**config.mk**
```make
export PLATFORM = ihp-sg13g2
export DESIGN_NAME = controle_varredura_matriz
export DESIGN_NICKNAME = d
export VERILOG_FILES = /design/src/rtl/controle_varredura_matriz.sv
export SDC_FILE = /design/constraint.sdc
export NUM_CORES = 1
export LEC_CHECK = 0
export ABC_AREA = 1
export ABC_CLOCK_PERIOD_IN_PS = 1000
export BUFFER_PORTS_ARGS = -buffer_cell sg13g2_buf_2
export CORE_MARGIN = 24
export CORE_UTILIZATION = 30
export CTS_BUF_LIST = sg13g2_buf_8
export CTS_CLUSTER_DIAMETER = 50
export DETAILED_ROUTE_END_ITERATION = 6
export PLACE_DENSITY_LB_ADDON = 0.08
export SYNTH_ARGS = -nofsm -noshare
export SYNTH_HDL_FRONTEND = slang
export SYNTH_SLANG_ARGS = --single-unit
```
**constraint.sdc**
```tcl
create_clock -name clk -period 1 [get_ports clk]
set_clock_uncertainty 0.2 [all_clocks]
set_input_delay 0.2 -clock clk [delete_from_list [all_inputs] [get_ports clk]]
set_output_delay 0.2 -clock clk [all_outputs]
set_load 0.1 [all_outputs]
```
**src/rtl/controle_varredura_matriz.sv**
```systemverilog
// Row-scan sequencer for the 5x7 LED matrix: row index, active-low row drive, blanking and frame select.
// Define QUADRO_AUTO_EN to enable dwell-based automatic frame advance (and pausa); otherwise frames move only on avanca.
module controle_varredura_matriz #(
  parameter int DIV_TICK     = 4,
  parameter int BLANK_CICLOS = 1,
  parameter int NUM_LINHAS   = 7,
  parameter int NUM_QUADROS  = 8,
  parameter int DWELL        = 2
) (
  input  logic                  clk,
  input  logic                  reset,
  input  logic                  habilita,
  input  logic                  pausa,
  input  logic                  avanca,
  output logic [2:0]            contador,
  output logic [NUM_LINHAS-1:0] linhas,
  output logic [2:0]            quadro,
  output logic                  apagar,
  output logic                  fim_varredura
);

  typedef enum logic [1:0] {
    IDLE  = 2'd0,
    SHOW  = 2'd1,
    BLANK = 2'd2
  } estado_t;

  localparam int MAXT = (DIV_TICK > BLANK_CICLOS) ? DIV_TICK : BLANK_CICLOS;
  localparam int PW   = (MAXT > 1) ? $clog2(MAXT) : 1;

  estado_t               estado_q, estado_d;
  logic [PW-1:0]         tick_q, tick_d;
  logic [2:0]            contador_q, contador_d;
  logic [2:0]            quadro_q, quadro_d;
  logic [NUM_LINHAS-1:0] linhas_q, linhas_d;
  logic                  apagar_q, apagar_d;
  logic                  fim_q, fim_d;
  logic                  pend_q, pend_d;
  logic                  wrap;
  logic                  troca;
  logic                  avanca_ef;
  logic                  dwell_ok;
  logic [2:0]            quadro_prox;

`ifdef QUADRO_AUTO_EN
  localparam int SW = $clog2(DWELL + 1);
  logic [SW-1:0] scan_q, scan_d;
`else
  logic unused_cfg;
  assign unused_cfg = pausa & (DWELL > 0);
`endif

  // State register: every output is a flop.
  always_ff @(posedge clk) begin
    if (reset) begin
      estado_q   <= IDLE;
      tick_q     <= '0;
      contador_q <= 3'd0;
      quadro_q   <= 3'd0;
      linhas_q   <= '1;
      apagar_q   <= 1'b1;
      fim_q      <= 1'b0;
      pend_q     <= 1'b0;
`ifdef QUADRO_AUTO_EN
      scan_q     <= '0;
`endif
    end else begin
      estado_q   <= estado_d;
      tick_q     <= tick_d;
      contador_q <= contador_d;
      quadro_q   <= quadro_d;
      linhas_q   <= linhas_d;
      apagar_q   <= apagar_d;
      fim_q      <= fim_d;
      pend_q     <= pend_d;
`ifdef QUADRO_AUTO_EN
      scan_q     <= scan_d;
`endif
    end
  end

  // Next state: slot timing and row stepping; wrap marks contador returning to 0.
  always_comb begin
    estado_d   = estado_q;
    tick_d     = tick_q + 1'b1;
    contador_d = contador_q;
    wrap       = 1'b0;
    if (!habilita) begin
      estado_d   = IDLE;
      tick_d     = '0;
      contador_d = 3'd0;
    end else begin
      case (estado_q)
        IDLE: begin
          estado_d   = SHOW;
          tick_d     = '0;
          contador_d = 3'd0;
        end
        SHOW: begin
          if (tick_q == PW'(DIV_TICK - 1)) begin
            tick_d = '0;
            if (BLANK_CICLOS == 0) begin
              if (int'(contador_q) == NUM_LINHAS - 1) begin
                contador_d = 3'd0;
                wrap       = 1'b1;
              end else begin
                contador_d = contador_q + 3'd1;
              end
            end else begin
              estado_d = BLANK;
            end
          end
        end
        BLANK: begin
          if (tick_q == PW'(BLANK_CICLOS - 1)) begin
            estado_d = SHOW;
            tick_d   = '0;
            if (int'(contador_q) == NUM_LINHAS - 1) begin
              contador_d = 3'd0;
              wrap       = 1'b1;
            end else begin
              contador_d = contador_q + 3'd1;
            end
          end
        end
        default: begin
          estado_d   = IDLE;
          tick_d     = '0;
          contador_d = 3'd0;
        end
      endcase
    end
  end

  // Frame selection only changes on a row wrap, so a frame is never torn mid-scan.
  always_comb begin
    avanca_ef   = pend_q | avanca;
    dwell_ok    = 1'b0;
    quadro_prox = (int'(quadro_q) == NUM_QUADROS - 1) ? 3'd0 : quadro_q + 3'd1;
`ifdef QUADRO_AUTO_EN
    dwell_ok    = (int'(scan_q) + 1 >= DWELL) && !pausa;
`endif
    troca    = wrap && (avanca_ef || dwell_ok);
    quadro_d = troca ? quadro_prox : quadro_q;
    pend_d   = 1'b0;
    if (habilita && estado_q != IDLE) begin
      pend_d = avanca_ef && !troca;
    end
`ifdef QUADRO_AUTO_EN
    scan_d = scan_q;
    if (!habilita || troca) begin
      scan_d = '0;
    end else if (wrap) begin
      scan_d = (int'(scan_q) + 1 >= DWELL) ? SW'(DWELL) : scan_q + 1'b1;
    end
`endif
  end

  // Outputs decoded from the next state so they land in flops aligned with it.
  always_comb begin
    linhas_d = '1;
    apagar_d = 1'b1;
    fim_d    = wrap;
    if (estado_d == SHOW) begin
      linhas_d = ~(NUM_LINHAS'(1) << contador_d);
      apagar_d = 1'b0;
    end
  end

  assign contador      = contador_q;
  assign linhas        = linhas_q;
  assign quadro        = quadro_q;
  assign apagar        = apagar_q;
  assign fim_varredura = fim_q;

endmodule
```
Word level (Yosys, flattened, before mapping) --
Cells that the tools add are included.
Storage, ports and cells: input port bits 5, bits in registers 20, logic and storage cells 50, output and inout bits 15
Cells by class: reduce and logical (&&, ||, !) cells 10, equal/unequal tests 6, multiplexer cells 17, bitwise gates (word level) 5, shifts and indexed selects 1, add/sub/neg operators 3
Operator list (count):
- $mux W3 | 4
- $mux W2 | 5
- $not A7 Y7 | 1
- $shl A1 B3 Y7 const A | 1
- $add A3 B1 Y3 const B | 2
- $pmux W2 S3 | 1
- $pmux W3 S2 | 1
- $reduce_or A2 Y1 | 3
- $mux W1 | 5
- $eq A2 B1 Y1 const B | 2
- $eq A2 B2 Y1 const B | 2
- $logic_not A2 Y1 | 2
- $pmux W2 S2 | 1
- $eq A3 B1 Y1 const B | 1
- $eq A3 B2 Y1 const B | 1
- $logic_and A1 B1 Y1 | 3
- $not A1 Y1 | 3
- $add A2 B1 Y2 const B | 1
- $reduce_bool A2 Y1 | 1
- $logic_not A1 Y1 | 1
- $or A1 B1 Y1 | 1

Logic depth before layout (Yosys ltp) --
Gate-level depths: netlist (run 1).
depth after elaboration 8, mapped depth 9, mapped depth without buffers 9

Worst setup path after synthesis (run 1) --
No wires, ideal clock.
kind register -> register, start point reg contador_q[1], in the netlist contador[1], end point reg quadro_q[0], in the netlist quadro[0], required time 676 ps, buffers on the path 0, arrival time 1070 ps, library setup time 124 ps, clock period less this slack 1394 ps, stages on the path, launching flop included 8, path slack -394 ps, path through dfrbpq_1 > nand2_1 > inv_1 > nand3_1 > nor2_2 > nand2_2 > xor2_1 > nor2_1
Between the ends: word-level cells in the longest chain between the ends 6
RTL lines:
- start: declaration | RTL line 33 | logic [2:0] contador_q, contador_d;
- start signal: assignment | RTL line 70 | contador_q <= contador_d;
- $eq A3 B2 Y1 | RTL line 118 | if (int'(contador_q) == NUM_LINHAS - 1) begin
- $mux W1 | RTL line 118
- $mux W1 | RTL line 115 | if (tick_q == PW'(BLANK_CICLOS - 1)) begin
- $mux W1 | RTL line 93 | case (estado_q)
- $mux W1 | RTL line 88 | if (!habilita) begin
- $logic_and A1 B1 Y1 | RTL line 143 | troca = wrap && (avanca_ef || dwell_ok);
- end signal: assignment | RTL line 71 | quadro_q <= quadro_d;
- end: declaration | RTL line 34 | logic [2:0] quadro_q, quadro_d;
Every way passes these cells. A chain may end at the register's enable or synchronous reset.

Worst setup path after layout (run 1) --
start point reg estado_q[1], end point reg linhas_q[1], in the netlist linhas[1]
Between the ends: word-level cells in the longest chain between the ends 6, elaborated cells on any way between the ends 14, those cells by class eq/ne: 3; shift: 1; mux: 6; bitwise: 2; reduce/logical: 2
RTL lines:
- start: declaration | RTL line 31 | estado_t estado_q, estado_d;
- start signal: assignment | RTL line 68 | estado_q <= estado_d;
- $eq A2 B2 Y1 (tied with other cells) | RTL line 93
- $pmux W2 S3 | RTL line 93
- $mux W2 | RTL line 88
- $eq A2 B1 Y1 | RTL line 164 | if (estado_d == SHOW) begin
- $not A1 Y1 (no line)
- $reduce_or A2 Y1 (no line)
- end signal: assignment | RTL line 72 | linhas_q <= linhas_d;
- end: declaration | RTL line 35 | logic [NUM_LINHAS-1:0] linhas_q, linhas_d;
Several ways; a longest one is shown, not always the timed one.

==> flow_metrics.env, run 1 <==
export IMPL_period_share_pct=114.0
export IMPL_path_clk_slew_ns=0.03
export IMPL_violations="negative setup slack"
export IMPL_synth_area_leaders="dfrbpq_1 57%, nand2_1 8.9%, inv_1 5.4%, nand3_1 5.3%, a21oi_1 3.7%"
export IMPL_rsz0062_at_grt="true"
export IMPL_place_ws_ns=-0.1649
export IMPL_final_cells=185
export IMPL_regArea_um2=992.5
export IMPL_rows=19
export IMPL_vias=825
export IMPL_vias_per_cell=4.459
export IMPL_min_path_type="in -> reg"
export IMPL_ys_seq_area_share_pct=56.96
export IMPL_worstMarginPinSlew_ns=0.2205
export IMPL_drive_gt1_share_pct=35.68
export IMPL_yosysMostFrequentCell="nand2_1"
export IMPL_grt_max_degree=7
export IMPL_wire_per_inst_um=17.48
export IMPL_finalWeightedCongestion=0.4933
export IMPL_finalSetupViolCount=13
export IMPL_routed_top_layer="Metal4"
export IMPL_grt_first_pass_wirelength_um=5133
export IMPL_cp_arrival_ns=0.95
export IMPL_firstDrtPassIters=4
export IMPL_timing_hold_ws_ns=0.07729
export IMPL_hold_viol=0
export IMPL_r2r_start="estado_q[1]"
export IMPL_tapCellCount=0
export IMPL_power_density_nw_per_um2=675.6
export IMPL_dp_cells=174
export IMPL_die_height_um=123.7
export IMPL_synthToLayoutAreaGrowth_pct=47.26
export IMPL_core_area_um2=5412
export IMPL_cts_buffer_depth=2
export IMPL_wl_um=3234
export IMPL_initial_utilization_pct=31.78
export IMPL_hp_start="avanca"
export IMPL_overflow=0
export IMPL_ios=20
export IMPL_peakVddDrop_mv=7.104
export IMPL_clock_latency_ns=0.14
export IMPL_final_util_pct=46.80
export IMPL_nets=189
export IMPL_htreeDepth=2
export IMPL_multiInputGateArea_um2=691.3
export IMPL_worstSetupPathType="reg -> reg"
export IMPL_insertedDiodeCount=0
export IMPL_power_total_mw=1.711
export IMPL_maxCapViolCount=0
export IMPL_worst_ep_required_time_ns=0.81
export IMPL_routed_wl_metal3_um=1354
export IMPL_status="finished with violations"
export IMPL_dp_hpwl_um=2565
export IMPL_drv_fanout=0
export IMPL_fill_cells=336
export IMPL_slew_viol_final=0
export IMPL_fp_dieW_um=123.7
export IMPL_postSynthAreaPerCell_um2=15.64
export IMPL_cp_start_kind="flip-flop"
export IMPL_timing_final_ws_setup_ns=-0.1397
export IMPL_synth_area_leader_cell="dfrbpq_1"
export IMPL_syn_inst=110
export IMPL_critPathMaxFanout=4
export IMPL_timing_fmax_mhz=877.4
export IMPL_post_synth_num_cell_types=18
export IMPL_p_leak_nw=192.3
export IMPL_antenna_found_initial=0
export IMPL_cts_tree="done"
export IMPL_slew_headroom_pct=91.21
export IMPL_cts_sinks=20
export IMPL_ys_flop_type="dfrbpq_1"
export IMPL_synth_common_cells="21 x nand2_1, 20 x dfrbpq_1, 17 x inv_1, 10 x nand3_1, 8 x nor2_1"
export IMPL_cts_root_buf="buf_8"
export IMPL_ant_nets=0
export IMPL_period_needed_ns=1.140
export IMPL_port_buffers=18
export IMPL_end_kind="flip-flop"
export IMPL_synth_area_um2=1720
export IMPL_grt_pass1_vias=869
export IMPL_synth_seq_cells=20
export IMPL_synth_top_area_share_pct=56.96
export IMPL_drt_iter0_markers=36
export IMPL_route_metal4_wl_um=46
export IMPL_grt_total_usage_pct=3.092
export IMPL_numCtsBuffers=5
export IMPL_yosysWarnings=1
export IMPL_wl_metal2_um=1833
export IMPL_drc_errors=0
export IMPL_die_area_um2=15310
export IMPL_critical_path_startpoint="estado_q[1]"
## state kept, by name, summed over array words and instances, names as in the netlist
name and flops:
apagar 1, pend_q 1, tick_q 2, fim_varredura 1, estado_q 2, quadro 3
linhas 7, contador 3
## worst paths after layout
path                                   to  slack [ns]  cells after the start
worst max-delay path            linhas[1]       -0.14                      7
worst min-delay path               pend_q        0.08                      3
worst max register to register  linhas[1]       -0.14                      7
worst min register to register  quadro[2]        0.12                      2
## repair_timing
item,in CTS,in global routing
setup buffers,5,1
pin swaps,10,9
resized for setup,19,13
hold buffers,0,0
gates cloned,0,0
endpoints found under the setup margin,21,22
## placed cells by master (no fill, tap or decap), types with 7 or more instances in the layout
master / netlist / layout
inv_1: 17 / 16
nand2_1: 21 / 15
dfrbpq_1: 20 / 13
buf_8: 0 / 9
nand2_2: 3 / 9
nor2_2: 5 / 8
buf_2: 0 / 19
tiehi: 1 / 20
nand3_1: 10 / 10
buf_1: 0 / 24
dfrbpq_2: 0 / 7
## routing by layer
layer | global-route usage, % | vias up
Metal5 | 0 | -
Metal4 | 0 | 0
Metal3 | 5.169 | 11
Metal2 | 7.455 | 324
Metal1 | - | 490
## where the power goes
part / internal, mW / switching (mW)
logic: 0.0166 / 0.0452
registers: 1.05 / 0.00263
clock network: 0.377 / 0.217
total: 1.45 / 0.265
## through the flow
| step | area (µm²) | setup TNS (ns) |
|---|---|---|
| 6_report | 2533 | -1.349 |
| 5_1_grt | 2533 | -2.645 |
| 4_1_cts | 2493 | -1.474 |
| 3_5_place_dp | 2235 | -1.696 |
| 3_3_place_gp | 2235 | -1.604 |
| 2_1_floorplan | 1872 | -1.657 |
## critical path: stages (launching register included)
cell and delay (ns):
dfrbpq_2 0.19, inv_2 0.03, nor2_2 0.08, inv_1 0.05, a21oi_1 0.09, nand3_1 0.16, a21oi_2 0.12, nand3_1 0.09
## final cells by class
cell class                 instances  area share, %
sequential                        20          39.18
clock buffer                       5          4.656
clock inverter                     3         0.6447
inverter                          19          4.513
timing repair buffer              48          17.98
tie                               20          5.731
multi-input combinational         70          27.29
## cell families (layout without fill, tap and decap cells)
group,count (synthesis),after routing,synth area share (%)
buffers and inverters,19,75,6.224
other,1,20,0.4220
AND/OR/NAND/NOR,54,54,26.58
AO/OA/AOI/OAI,13,13,7.276
XOR/XNOR,3,3,2.532
flip-flops,20,20,56.96
No activity file was read; power rests on OpenSTA's default activity.
==> run 2: changes to the inputs <==
Settings changed: REMOVE_ABC_BUFFERS set to 1.
==> flow_metrics.env, run 2 (synthesis gave the netlist of run 1 again) <==
export IMPL_status="finished with violations"
export IMPL_violations="negative setup slack"
export IMPL_route_metal4_wl_um=44
export IMPL_finalWeightedCongestion=0.4976
export IMPL_peakVddDrop_mv=6.520
export IMPL_grt_pass1_vias=891
export IMPL_port_buffers=18
export IMPL_overflow=0
export IMPL_use_metal3_pct=4.780
export IMPL_worst_ep_required_time_ns=0.82
export IMPL_path_clk_slew_ns=0.03
export IMPL_stdcell_area_um2=2633
export IMPL_globalRoutemetal4Util_pct=0
export IMPL_die_height_um=123.7
export IMPL_synthToLayoutAreaGrowth_pct=53.06
export IMPL_core_area_um2=5412
export IMPL_period_share_pct=117.1
export IMPL_slew_viol_final=0
export IMPL_min_path_type="in -> reg"
export IMPL_dp_cells=178
export IMPL_layout_common_cells="36 x buf_1, 20 x tiehi, 19 x buf_2"
export IMPL_numCtsBuffers=5
export IMPL_tapCellCount=0
export IMPL_busiest_layer="Metal2"
export IMPL_firstDrtPassIters=4
export IMPL_cts_tree="done"
export IMPL_timing_final_ws_setup_ns=-0.1712
export IMPL_cp_arrival_ns=0.99
export IMPL_routed_wl_metal3_um=1395
export IMPL_dp_hpwl_um=2531
export IMPL_antenna_found_initial=0
export IMPL_fp_dieW_um=123.7
export IMPL_power_total_mw=1.685
export IMPL_period_needed_ns=1.171
export IMPL_ios=20
export IMPL_wire_per_inst_um=17.45
export IMPL_rows=19
export IMPL_htreeDepth=2
export IMPL_worstMarginPinSlew_ns=0.2171
export IMPL_hold_viol=0
export IMPL_final_util_pct=48.64
export IMPL_wl_metal2_um=1945
export IMPL_clock_latency_ns=0.14
export IMPL_setup_tns_ns=-2.047
export IMPL_grt_total_usage_pct=2.982
export IMPL_insertedDiodeCount=0
export IMPL_nets=201
export IMPL_slew_headroom_pct=91.34
export IMPL_critPathMaxFanout=4
export IMPL_finalSetupViolCount=19
export IMPL_worstSetupPathType="reg -> reg"
export IMPL_grt_first_pass_wirelength_um=5083
export IMPL_initial_utilization_pct=31.78
export IMPL_timing_hold_ws_ns=0.08006
export IMPL_metal2_usage_pct=7.455
export IMPL_rsz0062_at_grt="true"
export IMPL_final_common_cell="buf_1"
export IMPL_vias=888
export IMPL_cts_buffer_depth=2
export IMPL_drc_errors=0
export IMPL_drv_fanout=0
export IMPL_wl_um=3385
export IMPL_cts_hold_buf=0
export IMPL_final_cells=194
export IMPL_end_kind="flip-flop"
export IMPL_largest_register_ffs=7
export IMPL_timing_fmax_mhz=853.8
export IMPL_vias_per_cell=4.577
export IMPL_fill_cells=337
export IMPL_cp_start_kind="flip-flop"
export IMPL_place_ws_ns=-0.1524
export IMPL_drive_gt1_share_pct=38.66
export IMPL_ant_nets=0
export IMPL_p_leak_nw=186.4
export IMPL_cts_root_buf="buf_8"
export IMPL_grt_max_degree=7
export IMPL_die_area_um2=15310
export IMPL_cts_sinks=20
export IMPL_power_density_nw_per_um2=639.9
export IMPL_maxCapViolCount=0
export IMPL_drt_iter0_markers=30
export IMPL_place_area_um2=2275
run 2: changes by cell type in the layout (fill, tap and decap cells not counted), sizes merged:
| cell | previous run | this run |
|---|---|---|
| inv | 22 | 19 |
| buf | 53 | 65 |
run 2: worst paths after layout:
path,startpoint,endpoint,slack [ns],cells past startpoint
setup / recovery,estado_q[1],quadro[1],-0.17,9
hold / removal,avanca,pend_q,0.08,3
setup reg to reg,estado_q[1],quadro[1],-0.17,9
hold reg to reg,quadro[2],quadro[2],0.13,2
run 2: report_power, final:
group	internal, mW	total [mW]	switching, mW
Sequential	1.05	1.05	0.00247
Clock	0.368	0.562	0.194
Combinational	0.0190	0.0680	0.0490
Total	1.44	1.68	0.246
run 2: layout make-up:
class | count | area, µm² | share of cell area, %
tie | 20 | 145.2 | 5.513
timing repair buffer | 60 | 533.4 | 20.26
sequential | 20 | 988.8 | 37.56
clock buffer | 5 | 117.9 | 4.480
inverter | 19 | 121.6 | 4.618
multi-input combinational | 70 | 725.8 | 27.57
run 2: timing repair:
action,in CTS,in global routing
cloned,0,0
setup buffers,6,13
gates resized for setup,21,25
setup endpoints to repair,22,23
pin swaps,7,14
run 2: critical path: stages (launching register included):
cell and delay [ns]:
dfrbpq_2 0.20, inv_2 0.04, nor2_2 0.09, buf_1 0.10
nand2_2 0.06, nor2_2 0.08, nand2_2 0.10, buf_1 0.10
nand2_2 0.04, a21oi_2 0.05
run 2: per-layer routing:
layer | share of wire (%) | up-vias
Metal1 | - | 514
Metal2 | 57 | 366
Metal3 | 41 | 8
Metal4 | 1.3 | 0
Metal5 | 0 | -
==> run 3: changes to the inputs <==
Settings changed: ABC_CLOCK_PERIOD_IN_PS 1000 to 1300.
Clock period 1 ns to 1.3 ns, I/O delays scaled along.
==> flow_metrics.env, run 3 (synthesis gave the netlist of run 1 again) <==
export IMPL_status="finished, final reports clean"
export IMPL_firstDrtPassIters=4
export IMPL_crit_slowest_cell="dfrbpq_1"
export IMPL_dp_cells=151
export IMPL_cts_tree="done"
export IMPL_power_density_nw_per_um2=585.5
export IMPL_nets=167
export IMPL_grt_max_degree=7
export IMPL_synthToLayoutAreaGrowth_pct=28.06
export IMPL_final_cells=160
export IMPL_rsz0062_at_grt="true"
export IMPL_finalWeightedCongestion=0.4982
export IMPL_die_height_um=123.7
export IMPL_setup_tns_ns=0
export IMPL_r2r_start="tick_q[1]"
export IMPL_path_cells="nor2_2 > nand2_2 > o21ai_1 > nand2_2 > nor2_2 > nand3_1"
export IMPL_peakVddDrop_mv=5.537
export IMPL_critical_path_startpoint="tick_q[1]"
export IMPL_path_clk_slew_ns=0.03
export IMPL_drc_errors=0
export IMPL_slew_viol_final=0
export IMPL_htreeDepth=2
export IMPL_cp_num_buf_inv=0
export IMPL_cts_buffer_depth=2
export IMPL_grt_first_pass_wirelength_um=4586
export IMPL_worst_ep_required_time_ns=1.11
export IMPL_cts_hold_buf=0
export IMPL_tapCellCount=0
export IMPL_antenna_found_initial=0
export IMPL_reg2reg_depth=6
export IMPL_fp_dieW_um=123.7
export IMPL_overflow=0
export IMPL_regArea_um2=981.6
export IMPL_hold_viol=0
export IMPL_r2r_slack_ns=0.07
export IMPL_cp_start_kind="flip-flop"
export IMPL_cts_sinks=20
export IMPL_numCtsBuffers=5
export IMPL_core_area_um2=5412
export IMPL_vias=751
export IMPL_timing_fmax_mhz=811.8
export IMPL_ant_nets=0
export IMPL_ios=20
export IMPL_maxCapViolCount=0
export IMPL_cts_root_buf="buf_8"
export IMPL_period_needed_ns=1.232
export IMPL_wire_per_inst_um=18.30
export IMPL_dp_hpwl_um=2381
export IMPL_whs_path_depth=2
export IMPL_p_leak_nw=207.4
export IMPL_layout_common_cells="21 x nand2_1, 20 x tiehi, 19 x dfrbpq_1"
export IMPL_insertedDiodeCount=0
export IMPL_power_total_mw=1.290
export IMPL_cp_arrival_ns=1.04
export IMPL_clock_latency_ns=0.14
export IMPL_end_kind="flip-flop"
export IMPL_worstMarginPinSlew_ns=0.2169
export IMPL_worstSetupPathType="reg -> reg"
export IMPL_cp_depth=6
export IMPL_multiInputGateArea_um2=629.6
export IMPL_final_common_cell="nand2_1"
export IMPL_vias_per_cell=4.694
export IMPL_min_path_type="reg -> reg"
export IMPL_port_buffers=18
export IMPL_critPathMaxFanout=6
export IMPL_rows=19
export IMPL_max_stage_delay_ns=0.20
export IMPL_largest_register_ffs=7
export IMPL_die_area_um2=15310
export IMPL_drt_iter0_markers=53
export IMPL_drv_fanout=0
export IMPL_final_util_pct=40.70
export IMPL_fill_cells=349
export IMPL_period_share_pct=94.76
export IMPL_initial_utilization_pct=31.78
export IMPL_hp_start="quadro[2]"
export IMPL_grt_pass1_vias=800
export IMPL_finalSetupViolCount=0
export IMPL_critical_path_top_delay_family="simple AND/OR/NAND/NOR gates"
export IMPL_drive_gt1_share_pct=23.13
export IMPL_slew_headroom_pct=91.35
export IMPL_grt_total_usage_pct=2.754
export IMPL_wl_um=2928
[run 3: cell count changes in the layout (fill, tap and decap cells not counted), moves of 4 or more]
cell | before | now
buf_1 | 36 | 8
nand2_1 | 9 | 21
nand2_2 | 15 | 3
inv_1 | 11 | 17
a21oi_1 | 2 | 7
a21oi_2 | 6 | 1
inv_2 | 7 | 2
dfrbpq_1 | 15 | 19
dfrbpq_2 | 5 | 1
[run 3: worst paths after layout]
kind / endpoint
min: quadro[2]
max: linhas[6]
min reg2reg: quadro[2]
max reg2reg: linhas[6]
[run 3: power breakdown]
group | switching [mW] | internal, mW
Sequential | 0.00203 | 0.808
Combinational | 0.0333 | 0.00990
Clock | 0.153 | 0.283
Total | 0.188 | 1.10
[run 3: area by class of cell]
cell class / instances / share of cell area [%]
multi-input combinational: 70 / 28.58
clock buffer: 5 / 5.354
inverter: 19 / 4.860
timing repair buffer: 26 / 10.05
sequential: 20 / 44.56
tie: 20 / 6.590
[run 3: tightest hold or removal path, delay by kind of cell, from the launching register on]
| family | cells | cell delay [ns] |
|---|---|---|
| DFF | 1 | 0.19 |
| and+or+nand+nor | 1 | 0.05 |
| AOI/OAI and AO/OA | 1 | 0.05 |
[run 3: per-layer routing]
metal	vias up	routed length, µm	global-route usage (%)	share of wire (%)
Metal1	449	-	-	-
Metal2	295	1581	6.527	54
Metal3	7	1293	4.689	44
Metal4	0	53	0	1.8
Metal5	-	0	0	0
[run 3: repair_timing]
action                                  CTS  global route
setup buffers                             0             4
gates resized for setup                   0             2
endpoints found under the setup margin    0             6
endpoints found under the hold margin     0             0
[run 3: metrics by stage]
stage / hold slack, ns / cell area (µm²) / worst slack (ns)
floorplan: 0.1067 / 1858 / -0.09422
global placement: 0.1217 / 2050 / 0.06952
detailed placement: 0.1227 / 2050 / 0.05295
CTS: 0.1305 / 2168 / 0.05080
global route: 0.1508 / 2203 / -0.008343
finish: 0.1241 / 2203 / 0.06811
